$ cat src/rtl/sweep_pkg.sv
// Shared types and constants for the swept-divider generator.
// Optional feature macro: SWEEP_TRIANGLE_EN (triangle sweep in continuous mode).
package sweep_pkg;

  typedef enum logic [1:0] {
    IDLE  = 2'd0,
    SWEEP = 2'd1,
    DONE  = 2'd2
  } state_e;

  typedef enum logic {
    DIR_UP   = 1'b0,
    DIR_DOWN = 1'b1
  } dir_e;

  localparam int DIV_MIN  = 1;
  localparam int DUTY_MIN = 1;

endpackage

$ cat src/rtl/sweep_dwell_timer.sv
// Dwell timer: counts divider-long periods and pulses expire in the last
// cycle of the dwell-th period after a load.
module sweep_dwell_timer
  import sweep_pkg::*;
#(
  parameter int WIDTH = 32
) (
  input  logic             clk,
  input  logic             reset,
  input  logic             load,
  input  logic             en,
  input  logic [WIDTH-1:0] divider,
  input  logic [WIDTH-1:0] dwell,
  output logic             expire
);

  logic [WIDTH-1:0] r_div;
  logic [WIDTH-1:0] r_dwell;
  logic [WIDTH-1:0] r_cycle_cnt;
  logic [WIDTH-1:0] r_period_cnt;
  logic             w_period_end;
  logic             w_last_period;

  assign w_period_end  = (r_cycle_cnt == r_div - WIDTH'(1));
  assign w_last_period = (r_period_cnt == r_dwell - WIDTH'(1));
  assign expire        = en & w_period_end & w_last_period;

  // Load wins over counting so a restart never inherits a stale count.
  always_ff @(posedge clk or negedge reset) begin
    if (!reset) begin
      r_div        <= WIDTH'(DIV_MIN);
      r_dwell      <= WIDTH'(DIV_MIN);
      r_cycle_cnt  <= '0;
      r_period_cnt <= '0;
    end else if (load) begin
      r_div        <= divider;
      r_dwell      <= dwell;
      r_cycle_cnt  <= '0;
      r_period_cnt <= '0;
    end else if (en) begin
      if (w_period_end) begin
        r_cycle_cnt  <= '0;
        r_period_cnt <= w_last_period ? '0 : r_period_cnt + WIDTH'(1);
      end else begin
        r_cycle_cnt  <= r_cycle_cnt + WIDTH'(1);
      end
    end
  end

endmodule

$ cat src/rtl/sweep_divider_gen.sv
// Swept pulse-divider generator: steps divider from start to stop on trigger,
// holding each step for dwell periods. Optional macro: SWEEP_TRIANGLE_EN.
module sweep_divider_gen
  import sweep_pkg::*;
#(
  parameter int WIDTH     = 32,
  parameter int FRAC_BITS = 8
) (
  input  logic               clk,
  input  logic               reset,
  input  logic               trig,
  input  logic [WIDTH-1:0]   start_div,
  input  logic [WIDTH-1:0]   stop_div,
  input  logic [WIDTH-1:0]   step_size,
  input  logic [WIDTH-1:0]   dwell,
  input  logic [FRAC_BITS:0] duty_frac,
  input  logic               continuous,
  output logic [WIDTH-1:0]   divider,
  output logic [WIDTH-1:0]   duty,
  output logic               step_strobe,
  output logic               sweep_active,
  output logic               done
);

  function automatic logic [WIDTH-1:0] guard_zero(input logic [WIDTH-1:0] v);
    return (v == '0) ? WIDTH'(DIV_MIN) : v;
  endfunction

  // One step toward target, clamped to target on overshoot or wrap.
  function automatic logic [WIDTH-1:0] step_toward(
    input logic [WIDTH-1:0] cur,
    input logic [WIDTH-1:0] step,
    input logic [WIDTH-1:0] target,
    input dir_e             dir
  );
    logic [WIDTH:0] ext;
    if (dir == DIR_UP) begin
      ext = {1'b0, cur} + {1'b0, step};
      return (ext[WIDTH] || (ext[WIDTH-1:0] > target)) ? target : ext[WIDTH-1:0];
    end else begin
      ext = {1'b0, cur} - {1'b0, step};
      return (ext[WIDTH] || (ext[WIDTH-1:0] < target)) ? target : ext[WIDTH-1:0];
    end
  endfunction

  function automatic logic [WIDTH-1:0] duty_of(
    input logic [WIDTH-1:0]   d,
    input logic [FRAC_BITS:0] frac
  );
    logic [2*WIDTH-1:0] prod;
    prod = {{WIDTH{1'b0}}, d} * {{(2*WIDTH-FRAC_BITS-1){1'b0}}, frac};
    prod = prod >> FRAC_BITS;
    if (prod < (2*WIDTH)'(DUTY_MIN))
      return WIDTH'(DUTY_MIN);
    else if (prod > {{WIDTH{1'b0}}, d})
      return d;
    else
      return prod[WIDTH-1:0];
  endfunction

  state_e             r_state, w_state_next;
  dir_e               r_dir, w_dir_next;
  logic               r_trig_q, r_trig_edge;
  logic [WIDTH-1:0]   r_start, w_start_next;
  logic [WIDTH-1:0]   r_stop, w_stop_next;
  logic [WIDTH-1:0]   r_step, w_step_next;
  logic [WIDTH-1:0]   r_dwell, w_dwell_next;
  logic [FRAC_BITS:0] r_frac, w_frac_next;
  logic               r_cont, w_cont_next;
  logic [WIDTH-1:0]   r_divider, w_divider_next;
  logic [WIDTH-1:0]   r_duty, w_duty_next;
  logic               r_strobe, w_strobe_next;
  logic               w_load;
  logic               w_expire;
  logic [WIDTH-1:0]   w_start_g, w_stop_g;
  logic [WIDTH-1:0]   w_step_fwd;
`ifdef SWEEP_TRIANGLE_EN
  dir_e               w_dir_rev;
  logic [WIDTH-1:0]   w_step_rev;
`endif

  assign w_start_g  = guard_zero(start_div);
  assign w_stop_g   = guard_zero(stop_div);
  assign w_step_fwd = step_toward(r_divider, r_step, r_stop, r_dir);
`ifdef SWEEP_TRIANGLE_EN
  // On the turnaround the old start becomes the new target.
  assign w_dir_rev  = (r_dir == DIR_UP) ? DIR_DOWN : DIR_UP;
  assign w_step_rev = step_toward(r_divider, r_step, r_start, w_dir_rev);
`endif

  sweep_dwell_timer #(.WIDTH(WIDTH)) u_timer (
    .clk     (clk),
    .reset   (reset),
    .load    (w_load),
    .en      (r_state == SWEEP),
    .divider (w_divider_next),
    .dwell   (w_dwell_next),
    .expire  (w_expire)
  );

  always_comb begin
    w_state_next   = r_state;
    w_dir_next     = r_dir;
    w_start_next   = r_start;
    w_stop_next    = r_stop;
    w_step_next    = r_step;
    w_dwell_next   = r_dwell;
    w_frac_next    = r_frac;
    w_cont_next    = r_cont;
    w_divider_next = r_divider;
    w_duty_next    = r_duty;
    w_strobe_next  = 1'b0;
    w_load         = 1'b0;

    if (r_trig_edge) begin
      // A trigger restarts from any state with freshly latched config.
      w_start_next   = w_start_g;
      w_stop_next    = w_stop_g;
      w_step_next    = guard_zero(step_size);
      w_dwell_next   = guard_zero(dwell);
      w_frac_next    = duty_frac;
      w_cont_next    = continuous;
      w_dir_next     = (w_stop_g >= w_start_g) ? DIR_UP : DIR_DOWN;
      w_divider_next = w_start_g;
      w_duty_next    = duty_of(w_start_g, duty_frac);
      w_strobe_next  = 1'b1;
      w_load         = 1'b1;
      w_state_next   = SWEEP;
    end else if ((r_state == SWEEP) && w_expire) begin
      if (r_divider == r_stop) begin
        if (r_cont) begin
`ifdef SWEEP_TRIANGLE_EN
          w_start_next   = r_stop;
          w_stop_next    = r_start;
          w_dir_next     = w_dir_rev;
          w_divider_next = w_step_rev;
`else
          w_divider_next = r_start;
`endif
          w_duty_next    = duty_of(w_divider_next, r_frac);
          w_strobe_next  = 1'b1;
          w_load         = 1'b1;
        end else begin
          w_state_next   = DONE;
        end
      end else begin
        w_divider_next = w_step_fwd;
        w_duty_next    = duty_of(w_step_fwd, r_frac);
        w_strobe_next  = 1'b1;
        w_load         = 1'b1;
      end
    end
  end

  always_ff @(posedge clk or negedge reset) begin
    if (!reset) begin
      r_state     <= IDLE;
      r_dir       <= DIR_UP;
      r_trig_q    <= 1'b0;
      r_trig_edge <= 1'b0;
      r_start     <= WIDTH'(DIV_MIN);
      r_stop      <= WIDTH'(DIV_MIN);
      r_step      <= WIDTH'(DIV_MIN);
      r_dwell     <= WIDTH'(DIV_MIN);
      r_frac      <= '0;
      r_cont      <= 1'b0;
      r_divider   <= WIDTH'(DIV_MIN);
      r_duty      <= WIDTH'(DUTY_MIN);
      r_strobe    <= 1'b0;
    end else begin
      r_state     <= w_state_next;
      r_dir       <= w_dir_next;
      r_trig_q    <= trig;
      r_trig_edge <= trig & ~r_trig_q;
      r_start     <= w_start_next;
      r_stop      <= w_stop_next;
      r_step      <= w_step_next;
      r_dwell     <= w_dwell_next;
      r_frac      <= w_frac_next;
      r_cont      <= w_cont_next;
      r_divider   <= w_divider_next;
      r_duty      <= w_duty_next;
      r_strobe    <= w_strobe_next;
    end
  end

  assign divider      = r_divider;
  assign duty         = r_duty;
  assign step_strobe  = r_strobe;
  assign sweep_active = (r_state == SWEEP);
  assign done         = (r_state == DONE);

endmodule
$ cat config.mk
export PLATFORM = asap7
export DESIGN_NAME = sweep_divider_gen
export DESIGN_NICKNAME = d
export VERILOG_FILES = /design/src/rtl/sweep_pkg.sv /design/src/rtl/sweep_dwell_timer.sv /design/src/rtl/sweep_divider_gen.sv
export SDC_FILE = /design/constraint.sdc
export NUM_CORES = 2
export LEC_CHECK = 0
export BUFFER_PORTS_ARGS = -buffer_cell BUFx4_ASAP7_75t_R
export CORE_MARGIN = 0.5
export CORE_UTILIZATION = 60
export CORNER = BC
export DETAILED_ROUTE_END_ITERATION = 16
export PLACE_DENSITY_LB_ADDON = 0.25
export RECOVER_POWER = 100
export SYNTH_ARGS = -nofsm -noshare
export SYNTH_HDL_FRONTEND = slang
export SYNTH_SLANG_ARGS = --single-unit
$ cat constraint.sdc
# times in ps, capacitances in fF
create_clock -name clk -period 1498 [get_ports clk]
set_input_delay 224.7 -clock clk [delete_from_list [all_inputs] [get_ports clk]]
set_output_delay 224.7 -clock clk [all_outputs]
set_load 2 [all_outputs]
==> impl_results.md <==
* WL/cell at roughly 2.9 um
* Yosys reg bits at approximately 340
* Final Hold Slack at approximately 38 ps
* Dpl hpwl at about 18000 um
* Clk Latency, worst-skew pair at between 70 and 80 ps
* Post-route clock period utilization at 0.967
* Largest net degree at the start of global routing at 125
* H-tree levels at 1
* First-pass GRT wire length at between 30000 and 40000 um
* Global route overflow at 0
* Setup crit start: divider[1]$_DFF_PN0_
* Post-synthesis adder-cell area fraction at 0.187
* Initial DRC Count at around 1700
* Clock tree buffer depth at 3
* Max Transition Viols Final at 236
* Port Buffers at about 210
* Die ar. at 1470 sq um
* Hold Path Class: flop to flop
* # fillers at about 7500
* Outcome: finished, violations left
* Max FO, Critical Path at 47
* Clk sink count at 336
* Simple-gate share of the synthesized area at 0.255
* Number of hold buffers added after cts at 0
* Synthesized cell area at roughly 830 sq um
* Nets@finish at 8191
* Slowest stage delay, CP at just over 90 ps
* Vias in the first global route at between 50000 and 60000
* IO Pins at about 210
* Worst path bufs/invs at 7
* Maximum clock rate at about 690 MHz
* CP startpoint kind: flop
* Yosys cell types at 54
* Slew margin rel. at -0.427
* Post-CTS sizing at 0
* CTS Buf Count at 21
* Mapped Cells at roughly 7300
* Non-Filler Instances at 7785
* Vias at around 64000
* R2r worst-path depth at 45
* Post-CTS setup buffer count at 0
* Placer Congestion at roughly 0.66
* Critical Path AT at ~1500 ps
* Flop2flop setup slack at between 40 and 50 ps
* Avg Cell Area, Syn at approximately 0.12 sq um
* Worst Skew at around 11 ps
* Post-synthesis compound-gate area fraction at 0.187
* Worst-path clk slew at 16 ps
* Slew of the pin with the lowest slew margin at around 460 ps
* Largest family of logic cells by synthesized area: simple AND/OR/NAND/NOR gates
* Synth warn at 1
* Reg2reg start: divider[1]$_DFF_PN0_
* Critical path depth at 45
* Core outline area at about 1400 sq um
* Dpl cells at 7746
* Die height at 38.3 um
* XOR/XNOR Fraction of Synth Area at 0.107
* Unrepaired setup endpoints after global routing: no
* Final Instance Area at 860 sq um
* Die width at 38.3 um
* Initial core utilization at 0.606
* Area after DPL at roughly 850 sq um
* Most frequent cells in the layout: INVx1, NOR2x1, FAx1
* Maxcap violations at 2
* CP required at between 1500 and 2000 ps
* Setup violators final at 0
* Total track usage at 0.179
* Standard-cell rows at roughly 140
* Setup CP Type: flop to flop
* Root buffer cell: BUFx8
* Min Tclk post-route at ~1400 ps
* Post-route ant nets at 0
* Reg2reg end: duty[4]$_DFFE_PN0P_
* Crit. End Element: flop
* Final hold violations at 0
* DRC viols at 0
* Vias per cell at a little over 8
* Seq/Total Area, Yosys at 0.153
* Failing checks: max-capacitance violations, max-slew violations
* Share of layout cells above drive strength 1 at 0.318
* Cell family with most CP delay: compound AO/OA/AOI/OAI gates
* CP max-delay cell: FAx1
* CTS tree: done
* 1st-pass router iterations at 5
* Aggregate routed wire length at ~22000 um
* Most common cell after layout, fill and taps aside: INVx1
* Setup tns final at 0 ps
* P&R area growth vs syn at 3.10%
* Setup crit end: duty[4]$_DFFE_PN0P_
* Ant. Diodes at 0
[area by class of cell]
| type | instances | area, sq um | share of cell area |
|---|---|---|---|
| clock buffer | 30 | 7.54 | 0.00876 |
| multi-input combinational | 5124 | 615 | 0.714 |
| clock inverter | 8 | 1.27 | 0.00147 |
| inverter | 1341 | 58.7 | 0.0682 |
| tie | 336 | 14.7 | 0.0171 |
| sequential | 336 | 127 | 0.148 |
| tap | 343 | 10.0 | 0.0116 |
| timing repair buffer | 267 | 26.3 | 0.0306 |
[synth_stat cells (all sizes together)]
library cell  count  share of area
NOR3             14         0.0027
AOI22            15         0.0026
AO222            26         0.0055
OA21            245          0.030
AND5             35         0.0055
INV            1341          0.070
AO221            43         0.0075
FA              623           0.15
OAI21           161          0.023
OAI22            36         0.0063
OA22             53         0.0093
AND2            524          0.055
AND3            215          0.023
MAJ             222          0.035
NAND3            19         0.0037
OA211            94          0.013
OR3             135          0.014
AO32             41         0.0057
NOR2            629          0.066
AOI211           17         0.0036
OA221             7         0.0020
OR5              28         0.0039
AO22             54         0.0085
OA222             8         0.0017
AND4             94          0.012
BUF             450          0.040
AO21            486          0.051
OA33              2        0.00035
AOI21            41         0.0057
OA31              8         0.0021
TIEHI             1       0.000052
XNOR2           393          0.076
NAND2           303          0.032
DFFASRHQN       336           0.15
OR4              69         0.0084
AOI221            6         0.0015
OR2             284          0.030
AO33              1        0.00017
AO31              8         0.0022
XOR2            163          0.031
AO211            22         0.0061
[how the worst min path moves through the flow]
stage	start	end	slack, ps	cells after the start
floorplan	r_dwell[0]$_DFF_PN1_	r_dwell[0]$_DFF_PN1_	35	1
global placement	r_dwell[0]$_DFF_PN1_	r_dwell[0]$_DFF_PN1_	37	1
detailed placement	r_dwell[0]$_DFF_PN1_	r_dwell[0]$_DFF_PN1_	39	1
CTS	r_dwell[0]$_DFF_PN1_	r_dwell[0]$_DFF_PN1_	39	1
global route	r_dwell[0]$_DFF_PN1_	r_dwell[0]$_DFF_PN1_	39	1
finish	r_trig_q$_DFF_PN0_	r_trig_edge$_DFF_PN0_	38	1
[per-stage QoR]
stage / setup slack, ps / util
after global routing: 27.0 / 0.625
after floorplan: 103 / -
final: 49.4 / 0.625
after detailed placement: 49.9 / 0.619
after global placement: 58.1 / 0.619
after CTS: 106 / 0.626
[logic make-up (layout without fill, tap and decap cells)]
group | count (synthesis) | count (layout)
xor+xnor | 556 | 556
flops | 336 | 336
buf+inv | 1791 | 1646
simple gates | 2349 | 2349
fa+ha+maj | 845 | 845
compound gates | 1374 | 1374
other cells | 1 | 336
[metal layers]
metal | vias up | wire [um] | global-route usage
M6 | 0 | 12 | 0
M7 | - | 0 | 0
M5 | 20 | 848 | 0.0388
M4 | 531 | 3880 | 0.0692
M1 | 21800 | - | -
M3 | 5894 | 11000 | 0.369
M2 | 36200 | 6490 | 0.398
Power is left out: the tool's default activity adds up to more than one toggle a clock period on the data nets, which glitch-free logic cannot reach.
